## src/rtl/pipe_skid_reg.sv

```systemverilog
// Valid/ready pipeline register with optional 2-entry skid, hold/flush controls and stall counter.
// Latency: 1 cycle from acceptance to out_data; 1 payload/cycle sustained when unstalled.
// Backpressure: SKID_EN=1 gives a registered in_ready (skid absorbs one beat); SKID_EN=0 gives a combinational in_ready.
module pipe_skid_reg #(
  parameter int                DATA_W  = 74,
  parameter logic [DATA_W-1:0] RST_VAL = '0,
  parameter bit                SKID_EN = 1'b1,
  parameter int                CNT_W   = 16
) (
  input  logic              clk,
  input  logic              rst,
  input  logic              in_valid,
  output logic              in_ready,
  input  logic [DATA_W-1:0] in_data,
  output logic              out_valid,
  input  logic              out_ready,
  output logic [DATA_W-1:0] out_data,
  input  logic              hold,
  input  logic              flush,
  output logic [CNT_W-1:0]  stall_cnt
);

  typedef enum logic [1:0] {
    EMPTY = 2'd0,
    FULL  = 2'd1,
    SKID  = 2'd2
  } state_t;

  state_t            state_q, state_d;
  logic [DATA_W-1:0] skid_q, skid_d, out_data_d;
  logic              in_ready_q, in_ready_d;
  logic              acc_in, acc_out;

  assign out_valid = (state_q != EMPTY);
  // hold behaves exactly like a deasserted out_ready
  assign acc_out   = out_valid & out_ready & ~hold;
  assign in_ready  = SKID_EN ? in_ready_q : (~out_valid | acc_out);
  assign acc_in    = in_valid & in_ready;

  always_comb begin
    state_d    = state_q;
    out_data_d = out_data;
    skid_d     = skid_q;
    if (flush) begin
      state_d = EMPTY;
    end else begin
      case (state_q)
        EMPTY: begin
          if (acc_in) begin
            state_d    = FULL;
            out_data_d = in_data;
          end
        end
        FULL: begin
          if (acc_in && acc_out) begin
            out_data_d = in_data;
          end else if (acc_out) begin
            state_d = EMPTY;
          end else if (acc_in && SKID_EN) begin
            state_d = SKID;
            skid_d  = in_data;
          end
        end
        SKID: begin
          if (acc_out) begin
            state_d    = FULL;
            out_data_d = skid_q;
          end
        end
        default: state_d = EMPTY;
      endcase
    end
    in_ready_d = (state_d != SKID);
  end

  always_ff @(posedge clk or negedge rst) begin
    if (!rst) begin
      state_q    <= EMPTY;
      out_data   <= RST_VAL;
      skid_q     <= RST_VAL;
      in_ready_q <= 1'b1;
    end else begin
      state_q    <= state_d;
      out_data   <= out_data_d;
      skid_q     <= skid_d;
      in_ready_q <= in_ready_d;
    end
  end

  // Saturates instead of wrapping; flush deliberately leaves it alone
  always_ff @(posedge clk or negedge rst) begin
    if (!rst) begin
      stall_cnt <= '0;
    end else if (out_valid && (!out_ready || hold) && (stall_cnt != {CNT_W{1'b1}})) begin
      stall_cnt <= stall_cnt + CNT_W'(1);
    end
  end

endmodule

```

## config.mk

```make
export PLATFORM = ihp-sg13g2
export DESIGN_NAME = pipe_skid_reg
export DESIGN_NICKNAME = d
export VERILOG_FILES = /design/src/rtl/pipe_skid_reg.sv
export SDC_FILE = /design/constraint.sdc
export NUM_CORES = 1
export LEC_CHECK = 0
export ABC_AREA = 1
export BUFFER_PORTS_ARGS = -buffer_cell sg13g2_buf_2
export CAP_MARGIN = 20
export CELL_PAD_IN_SITES_DETAIL_PLACEMENT = 1
export CELL_PAD_IN_SITES_GLOBAL_PLACEMENT = 2
export CORE_MARGIN = 35
export CORE_UTILIZATION = 35
export CTS_BUF_LIST = sg13g2_buf_16
export CTS_CLUSTER_SIZE = 4
export DETAILED_ROUTE_END_ITERATION = 8
export MAX_ROUTING_LAYER = Metal4
export PLACE_DENSITY = 0.82
export SETUP_SLACK_MARGIN = 0.1
export SYNTH_ARGS = -nofsm -noshare
export SYNTH_HDL_FRONTEND = slang
export SYNTH_SLANG_ARGS = --single-unit
```

## constraint.sdc

```tcl
create_clock -name clk -period 2.2 [get_ports clk]
set_clock_uncertainty 0.2 [all_clocks]
set_input_delay 0.44 -clock clk [delete_from_list [all_inputs] [get_ports clk]]
set_output_delay 0.44 -clock clk [all_outputs]
set_load 0.03 [all_outputs]
```

# Yosys cells after proc, flatten, opt, wreduce, memory -nomap -nowiden
# Cells that the tools add are included.
# word_totals
reg_bits	167
out_inout_bits	92
elab_cells	41
# op_classes
addsub	1
eq_ne	7
n_mux	11
bitwise_logic	7
n_reduce_logical	10
# op_table
op	n
two-way mux 74 bit	3
case mux 74 bit (3 select lines)	1
adder 16 x 1 -> 16 bit, second input constant	1
inequality test 16 bit, second input constant	1
two-way mux 2 bit	6
AND reduction 5 bit	2
inequality test 2 bit, second input constant	4
case mux 2 bit (3 select lines)	1
inverter 1 bit	4
bitwise AND 1 bit	3
logical AND 1 bit	3
nonzero test 3 bit	1
equality test 2 x 1 -> 1 bit, second input constant	1
equality test 2 bit, second input constant	1
zero test 2 bit	1
nonzero test 2 bit	1
zero test 1 bit	1
logical OR 1 bit	1

# Depth between registers and ports, before layout
# Gate-level depths: netlist of the first run.
# logic_depth
ltp_word	8
ltp_mapped	12

# Least setup slack after synthesis of the first run
# Ideal clock, no wire load.
# synth_timing
kind	reg2reg
startpoint	reg stall_cnt[0]
endpoint	reg stall_cnt[4]
setup_ps	119
arrival_time_ps	1663
required_time_ps	1881
path_slack_ps	219
path_stages_with_launch	13
n_path_buf	2
path_cell_list	dfrbpq_1 nand2_2 nor3_2 nand4_1 nor3_2 nand3_1 nor3_2 nand3_1 buf_4 nand2_2 buf_8 nand2_2 nand2_2
# synth_via
elab_chain_cells	2
elab_cells_between_ends	3
# synth_rtl
element	line	rtl
from (decl)	20	output logic [CNT_W-1:0] stall_cnt
from (signal assigned)	95	stall_cnt <= stall_cnt + CNT_W'(1);
branches (longest 2 deep; another with adder 16 x 1 -> 16 bit)	--	
# Parallel ways; which one is timed is not known.
# A chain may end at the register's enable or synchronous reset.

# Final worst setup path of the first run
# layout_timing
startpoint	reg stall_cnt[0]
endpoint	reg stall_cnt[8]
# The elaborated chain is that of the path after synthesis.

==> results of run 1 <==
[registers in the layout, summed over array words and instances (netlist names)]
signal	flops
stall_cnt	16
state_q	2
out_data	74
in_ready	1
skid_q	74
[final timing paths]
check / depth (start not counted) / slack (ps) / end / start
setup / recovery: 12 / 260 / stall_cnt[8] / stall_cnt[0]
setup reg to reg: 12 / 260 / stall_cnt[8] / stall_cnt[0]
hold reg to reg: 2 / 90 / out_data[19] / out_data[19]
min in group asynchronous: 2 / 330 / skid_q[29] / rst
max in group asynchronous: 4 / 1030 / skid_q[62] / rst
hold / removal: 2 / 90 / out_data[19] / out_data[19]
[area by class of cell]
class	count	area (um2)
Clock buffer	49	2220
Clock inverter	7	38.1
Sequential cell	167	8180
Timing Repair Buffer	300	2570
Inverter	87	475
Fill cell	2575	19900
Multi-Input combinational cell	536	4530
[Yosys cell counts]
master and number:
xnor2_1 4, buf_8 1, nor3_1 2, nand2b_1 5
nand3_1 18, nand2_2 22, nand4_1 1, buf_1 52
o21ai_1 143, nor2_1 89, inv_2 1, dfrbpq_1 167
inv_1 86, nor2b_1 6, a21oi_1 87, xor2_1 3
buf_4 2, nand2_1 153, nor3_2 3
[routing by layer]
metal	GRT usage (%)	wire, um
Metal5	-	0
Metal4	0	78
Metal3	10.8	16300
Metal2	13.2	16600
[placed cells by master, fill, tap and decap left out]
cell	count
inv_2	1
nor2b_1	6
nor2_1	89
nand3_1	18
o21ai_1	143
nor3_1	2
nand2_1	153
buf_8	2
dfrbpq_1	167
xnor2_1	4
nand2_2	22
nand2b_1	5
nor3_2	3
buf_16	49
buf_2	180
inv_1	93
a21oi_1	87
buf_1	114
xor2_1	3
nand4_1	1
buf_4	4
[through the flow]
| step | instance area [um2] | utilization (%) |
|---|---|---|
| floorplan | 13600 | - |
| global placement | 15700 | 41.4 |
| detailed placement | 15700 | 41.4 |
| CTS | 18000 | 47.4 |
| global route | 18000 | 47.5 |
| finish | 18000 | 47.5 |
[repair_timing]
item	4_1_cts	5_1_grt
resized for setup	0	1
setup buffers	0	5
hold buffers	0	0
setup endpoints to repair	0	9
[power breakdown]
group	switching, mW	internal (mW)
sequential	0.282	5.31
combinational	1.09	0.586
clock	1.19	3.23
total	2.56	9.13
[worst min-delay path: cells and delay by family, from the launching register on]
family | cells | cell delay, ps
flops | 1 | 170
simple gates | 1 | 40
compound gates | 1 | 40
[kinds of logic after synthesis]
group	Yosys count	synth area share (%)
AND/OR/NAND/NOR	299	17.2
AO/OA/AOI/OAI	230	15.3
flip-flops	167	60.1
buffers and inverters	142	6.65
XOR/XNOR	7	0.746
==> flow_metrics.env, run 1 <==
export IMPL_status="finished with violations"
export IMPL_violations="max-fanout violations"
export IMPL_crit_fanout=7
export IMPL_arrival_ps=1910
export IMPL_finalNonFillerCells=1146
export IMPL_drive_above_1_share_pct=22.8
export IMPL_powerDensity_mw_per_mm2=649
export IMPL_worst_setup_path_start_kind="flip-flop"
export IMPL_post_dp_hpwl_mm=26.1
export IMPL_clk_latency_ps=280
export IMPL_ir_drop_v=0.00955
export IMPL_avgSynthCellArea_um2=16.1
export IMPL_io_pins=172
export IMPL_root_buffer="buf_16"
export IMPL_port_buffer_count=171
export IMPL_path_buf_inv=3
export IMPL_p_leak_nw=1280
export IMPL_vias_per_cell=5.59
export IMPL_cp_required_ps=2170
export IMPL_yosys_warnings=1
export IMPL_gp_congestion=0.676
export IMPL_clock_sinks=167
export IMPL_rows=51
export IMPL_ant_nets=0
export IMPL_maxSlewViolCount=0
export IMPL_wirelength_mm=33.0
export IMPL_die_area_mm2=0.0714
export IMPL_yosys_top_cells_area="dfrbpq_1 60%, o21ai_1 9.5%, nand2_1 8.2%, a21oi_1 5.8%, nor2_1 4.7%"
export IMPL_setup_tns_ps=0
export IMPL_core_area_mm2=0.0379
export IMPL_drt_first_iter_violations=174
export IMPL_min_period_ps=1940
export IMPL_ys_seq_area_share_pct=60.1
export IMPL_yosysTopAreaCell="dfrbpq_1"
export IMPL_cp_end_kind="flip-flop"
export IMPL_first_global_vias=7018
export IMPL_die_x_um=267
export IMPL_path_class="flip-flop to flip-flop"
export IMPL_critical_path_max_stage_delay_ps=230
export IMPL_max_slew_margin_rel_pct=90.2
export IMPL_cts_buffer_depth=3
export IMPL_vias=6405
export IMPL_place_ws_ps=126
export IMPL_drv_fanout=1
export IMPL_cp_top_family="simple AND/OR/NAND/NOR gates"
export IMPL_start_util_pct=35.9
export IMPL_synthDominantCellAreaShare_pct=60.1
export IMPL_final_hold_violation_count=0
export IMPL_area_growth_pct=32.3
export IMPL_grt_util_all_layers_pct=8.25
export IMPL_numCtsBuffers=49
export IMPL_p_total_mw=11.7
export IMPL_ys_ff_latch=167
export IMPL_dp_cells=1085
export IMPL_setup_violations=0
export IMPL_fin_crit_sh_pct=88.2
export IMPL_htreeDepth=5
export IMPL_grt_pass1_wl_mm=49.3
export IMPL_syn_cell_area_mm2=0.0136
export IMPL_first_pass_iters=4
export IMPL_syn_inst=845
export IMPL_syn_nets=925
export IMPL_max_cap_violations=0
export IMPL_fmax_ghz=0.516
export IMPL_ys_types=19
export IMPL_fp_dieH_um=267
export IMPL_hold_class="flip-flop to flip-flop"
export IMPL_drc=0
export IMPL_grt_max_degree=17
export IMPL_cts_tree="done"
export IMPL_diodes=0
export IMPL_worstMarginPinSlew_ps=246
export IMPL_overflow=0
export IMPL_crit_slowest_cell="dfrbpq_1"
export IMPL_rsz0062_at_grt="false"
export IMPL_nets=1221
export IMPL_worst_slack_ps=260
export IMPL_clk_pin_slew_ps=20
export IMPL_antenna_found_initial=0
export IMPL_wl_per_cell_um=28.8
export IMPL_crit_chain="nand2_2 > nor3_2 > nand4_1 > buf_2 > nor3_2 > nand3_1 > nor3_2 > nand3_1 > buf_2 > buf_1 > nand3_1 > nand2_2"
export IMPL_nWellTaps=0
export IMPL_hold_worst_slack_ps=87.4
No activity file was read; power rests on OpenSTA's default activity.
==> run 2, diff against run 1 <==
Settings changed: BUFFER_PORTS_ARGS -buffer_cell sg13g2_buf_2 to -buffer_cell sg13g2_buf_4, CAP_MARGIN 20 to unset, PLACE_DENSITY 0.82 to unset, PLACE_DENSITY_LB_ADDON set to 0.15.
==> flow_metrics.env, run 2 (synthesis gave the netlist of run 1 again) <==
export IMPL_status="finished with violations"
export IMPL_violations="max-fanout violations"
export IMPL_reg_top3="out_data (74), skid_q (74), stall_cnt (16)"
export IMPL_rsz0062_at_grt="false"
export IMPL_critical_path_max_stage_delay_ps=230
export IMPL_cts_buffer_depth=3
export IMPL_worst_r2r_setup_slack_ps=350
export IMPL_final_hold_violation_count=0
export IMPL_nWellTaps=0
export IMPL_arrival_ps=1830
export IMPL_ant_nets=0
export IMPL_min_path_cells=2
export IMPL_worst_slack_ps=346
export IMPL_holdPathEnd="out_data[47]"
export IMPL_wl_per_cell_um=29.0
export IMPL_r2r_start="stall_cnt[0]"
export IMPL_fin_crit_sh_pct=84.3
export IMPL_max_slew_margin_rel_pct=90.1
export IMPL_drt_first_iter_violations=190
export IMPL_htreeDepth=5
export IMPL_grt_max_degree=17
export IMPL_min_from="out_data[47]"
export IMPL_rows=51
export IMPL_numCtsBuffers=49
export IMPL_root_buffer="buf_16"
export IMPL_nets=1213
export IMPL_clk_latency_ps=290
export IMPL_gp_congestion=0.666
export IMPL_crit_fanout=8
export IMPL_min_period_ps=1850
export IMPL_final_common_cell="buf_4"
export IMPL_antenna_found_initial=0
export IMPL_p_leak_nw=1250
export IMPL_cts_tree="done"
export IMPL_fp_dieH_um=267
export IMPL_crit_slowest_cell="dfrbpq_1"
export IMPL_io_pins=172
export IMPL_cp_end_kind="flip-flop"
export IMPL_start_util_pct=35.9
export IMPL_area_growth_pct=38.5
export IMPL_wirelength_mm=33.0
export IMPL_max_cap_violations=0
export IMPL_port_buffer_count=171
export IMPL_vias=6317
export IMPL_first_pass_iters=4
export IMPL_hold_class="flip-flop to flip-flop"
export IMPL_drive_above_1_share_pct=22.3
export IMPL_setup_violations=0
export IMPL_grt_util_all_layers_pct=8.32
export IMPL_die_area_mm2=0.0714
export IMPL_fmax_ghz=0.539
export IMPL_diodes=0
export IMPL_path_class="flip-flop to flip-flop"
export IMPL_overflow=0
export IMPL_powerDensity_mw_per_mm2=631
export IMPL_die_x_um=267
export IMPL_worst_setup_path_start_kind="flip-flop"
export IMPL_post_dp_hpwl_mm=26.3
export IMPL_maxSlewViolCount=0
export IMPL_place_ws_ps=298
export IMPL_clock_sinks=167
export IMPL_setup_tns_ps=0
export IMPL_crit_chain="nand2_2 > nor3_2 > nand4_1 > nor3_2 > nand3_1 > nor3_2 > nand3_1 > buf_1 > buf_2 > nand3_1 > nand2_2"
export IMPL_vias_per_cell=5.55
export IMPL_worstRegToRegCells=11
export IMPL_hold_worst_slack_ps=86.0
export IMPL_grt_pass1_wl_mm=49.8
export IMPL_core_area_mm2=0.0379
export IMPL_first_global_vias=7093
export IMPL_drv_fanout=1
export IMPL_worstReg2RegEnd="stall_cnt[10]"
export IMPL_clk_pin_slew_ps=20
export IMPL_cp_required_ps=2170
export IMPL_ir_drop_v=0.00954
export IMPL_drc=0
export IMPL_layout_common_cells="175 x buf_4, 167 x dfrbpq_1, 153 x nand2_1"
export IMPL_worstMarginPinSlew_ps=248
==> run 2: cell types whose count changed in the layout (fill, tap and decap cells not counted), sizes merged <==
cell  before  now
buf      349  341
==> run 2: worst max path at each step <==
| stage | slack [ps] | cells past startpoint | end | start |
|---|---|---|---|---|
| finish | 350 | 11 | stall_cnt[10] | stall_cnt[0] |
| global route | 130 | 11 | stall_cnt[9] | stall_cnt[0] |
| CTS | 290 | 11 | stall_cnt[10] | stall_cnt[0] |
| detailed placement | 300 | 11 | stall_cnt[10] | stall_cnt[0] |
| global placement | 360 | 11 | out_data[12] | out_ready |
| floorplan | 220 | 12 | stall_cnt[4] | stall_cnt[0] |
==> run 2: metal layers <==
layer	vias up	global-route usage, %	routed length (um)
Metal4	0	0.147	327
Metal2	2882	13.8	16900
Metal5	-	-	0
Metal1	3420	-	-
Metal3	15	10.5	15800
==> run 2: repair_timing <==
item	CTS	global route
resized for setup	0	1
hold buffers	0	0
setup buffers	0	2
endpoints found under the setup margin	0	8
==> run 2: power by group <==
group | switching [mW] | total (mW) | internal [mW]
Combinational | 1.09 | 1.88 | 0.787
Sequential | 0.293 | 5.60 | 5.31
Clock | 1.19 | 4.42 | 3.23
Total | 2.57 | 11.9 | 9.33
==> run 2: per-stage QoR <==
| step | area, um2 | utilization [%] | instances | power (mW) |
|---|---|---|---|---|
| 2_1_floorplan | 13600 | - | 845 | 6.55 |
| 3_3_place_gp | 16600 | 43.7 | 1080 | 7.51 |
| 3_5_place_dp | 16600 | 43.7 | 1080 | 7.55 |
| 4_1_cts | 18800 | 49.7 | 1136 | 12.0 |
| 5_1_grt | 18900 | 49.7 | 1138 | 12.4 |
| 6_report | 18900 | 49.7 | 1138 | 11.9 |
==> run 2: final cells by class <==
type                       instances  area, um2
fill                            2505      19100
clock inverter                     7       38.1
inverter                          87        475
sequential                       167       8180
clock buffer                      49       2220
multi-input combinational        536       4530
timing repair buffer             292       3410
==> run 2: worst max-delay path: cells and delay by family (launching register included) <==
family,cells,cell delay [ps]
AND/OR/NAND/NOR,9,1030
buffers and inverters,2,280
flip-flops,1,230
==> run 3, diff against run 2 <==
Settings changed: CORE_UTILIZATION 35 to 32.
Clock period 2.2 ns to 1.62 ns, I/O delays scaled along.
==> flow_metrics.env, run 3 (synthesis gave the netlist of run 1 again) <==
export IMPL_status="finished with violations"
export IMPL_violations="max-fanout violations, negative setup slack"
export IMPL_die_x_um=276
export IMPL_dp_cells=1110
export IMPL_fillCellCount=2712
export IMPL_path_class="flip-flop to flip-flop"
export IMPL_arrival_ps=1660
export IMPL_grt_max_degree=17
export IMPL_setup_violations=15
export IMPL_drv_fanout=1
export IMPL_setup_tns_ps=-602
export IMPL_fp_dieH_um=276
export IMPL_layout_common_cells="189 x buf_4, 163 x dfrbpq_1, 145 x nand2_1"
export IMPL_min_period_ps=1690
export IMPL_rows=53
export IMPL_port_buffer_count=171
export IMPL_max_cap_violations=0
export IMPL_start_util_pct=33.0
export IMPL_switching_share_pct=21.5
export IMPL_path_buf_inv=9
export IMPL_nets=1284
export IMPL_design_area_mm2=0.0199
export IMPL_grt_pass1_wl_mm=51.5
export IMPL_p_int_mw=12.8
export IMPL_hold_worst_slack_ps=26.4
export IMPL_cp_end_kind="flip-flop"
export IMPL_antenna_found_initial=0
export IMPL_finalNonFillerCells=1211
export IMPL_area_growth_pct=46.5
export IMPL_drive_above_1_share_pct=26.4
export IMPL_grt_util_all_layers_pct=8.09
export IMPL_p_comb_share_pct=16.7
export IMPL_final_common_cell="buf_4"
export IMPL_p_sw_mw=3.52
export IMPL_root_buffer="buf_16"
export IMPL_clock_sinks=167
export IMPL_powerDensity_mw_per_mm2=818
export IMPL_critical_path_max_stage_delay_ps=180
export IMPL_wirelength_mm=34.1
export IMPL_wl_per_cell_um=28.2
export IMPL_io_pins=172
export IMPL_worst_setup_path_start_kind="flip-flop"
export IMPL_diodes=0
export IMPL_vias_per_cell=5.41
export IMPL_gp_congestion=0.663
export IMPL_first_pass_iters=4
export IMPL_clk_latency_ps=290
export IMPL_fin_crit_sh_pct=104
export IMPL_crit_slowest_cell="dfrbpq_2"
export IMPL_fmax_ghz=0.592
export IMPL_rsz0062_at_grt="true"
export IMPL_crit_fanout=4
export IMPL_crit_top_cell="buf_1"
export IMPL_worst_slack_ps=-69.9
export IMPL_max_slew_margin_rel_pct=90.0
export IMPL_first_global_vias=7344
export IMPL_reg_top3="out_data (74), skid_q (74), stall_cnt (16)"
export IMPL_dpl_cell_area_mm2=0.0170
export IMPL_overflow=0
export IMPL_clk_pin_slew_ps=20
export IMPL_numCtsBuffers=49
export IMPL_worst_r2r_setup_slack_ps=-70
export IMPL_maxSlewViolCount=0
export IMPL_ant_nets=0
export IMPL_final_util_pct=48.4
export IMPL_hold_class="input port to flip-flop"
export IMPL_die_area_mm2=0.0763
export IMPL_cp_required_ps=1590
export IMPL_cts_buffer_depth=3
export IMPL_drc=0
export IMPL_drt_first_iter_violations=172
export IMPL_nWellTaps=0
export IMPL_vias=6554
export IMPL_cp_top_family="buffers and inverters"
export IMPL_pwr_share_clk_pct=36.9
export IMPL_power_frac_seq_pct=46.5
export IMPL_htreeDepth=5
export IMPL_worstMarginPinSlew_ps=250
export IMPL_cts_tree="done"
export IMPL_ir_drop_v=0.0151
export IMPL_final_hold_violation_count=0
export IMPL_p_leak_nw=1410
export IMPL_post_dp_hpwl_mm=26.7
export IMPL_core_area_mm2=0.0413
export IMPL_crit_chain="nand2_2 > nor3_2 > buf_1 > buf_1 > buf_2 > buf_2 > buf_1 > buf_1 > buf_1 > buf_1 > buf_2 > nand3_1 > xnor2_1 > nand3_1 > nand2_2"
-- run 3: layout make-up --
class	count	area, um2	share of cell area [%]
Timing Repair Buffer	363	4440	22.3
Clock inverter	9	49.0	0.246
Multi-Input combinational cell	536	4570	22.9
Clock buffer	49	2220	11.1
Inverter	87	477	2.39
Sequential cell	167	8190	41.0
-- run 3: final timing paths --
path / cells after the start / start / endpoint
worst max-delay path: 15 / stall_cnt[0] / stall_cnt[6]
worst min-delay path: 3 / in_data[49] / skid_q[49]
worst max register to register: 15 / stall_cnt[0] / stall_cnt[6]
worst min register to register: 2 / out_data[43] / out_data[43]
max in group asynchronous: 3 / rst / skid_q[59]
min in group asynchronous: 2 / rst / out_data[16]
-- run 3: timing repair --
action                                  CTS  global route
gates resized for setup                   8            15
hold buffers                             19             8
setup buffers                            10             6
endpoints found under the setup margin   17            19
endpoints found under the hold margin    19             8
pin swaps                                 5             8
-- run 3: power by group through the flow --
stage / combinational (mW) / sequential [mW] / clock, mW
2_1_floorplan: 0.837 / 8.07 / 0
3_3_place_gp: 2.67 / 7.62 / 0
3_5_place_dp: 2.70 / 7.62 / 0
4_1_cts: 2.76 / 7.60 / 6.11
5_1_grt: 3.02 / 7.68 / 6.29
6_report: 2.72 / 7.58 / 6.02
-- run 3: worst reg2reg max path, stage by stage (launching register included) --
cell	delay [ps]
dfrbpq_2	180
nand2_2	70
nor3_2	120
buf_1	90
buf_1	70
buf_2	70
buf_2	70
buf_1	60
buf_1	60
buf_1	60
buf_1	60
buf_2	80
nand3_1	110
xnor2_1	110
nand3_1	100
nand2_2	50
-- run 3: through the flow --
step | total power [mW] | setup slack, ps
after floorplan | 8.91 | -325
after CTS | 16.5 | -73.9
final | 16.3 | -69.9
after detailed placement | 10.3 | -121
after global routing | 17.0 | -185
after global placement | 10.3 | 26.7
-- run 3: metal layers --
metal	vias to the layer above	wire (um)	track usage [%]
Metal5	-	0	-
Metal4	0	16	0
Metal3	10	15600	10.0
Metal2	2956	18500	13.8
Metal1	3588	-	-
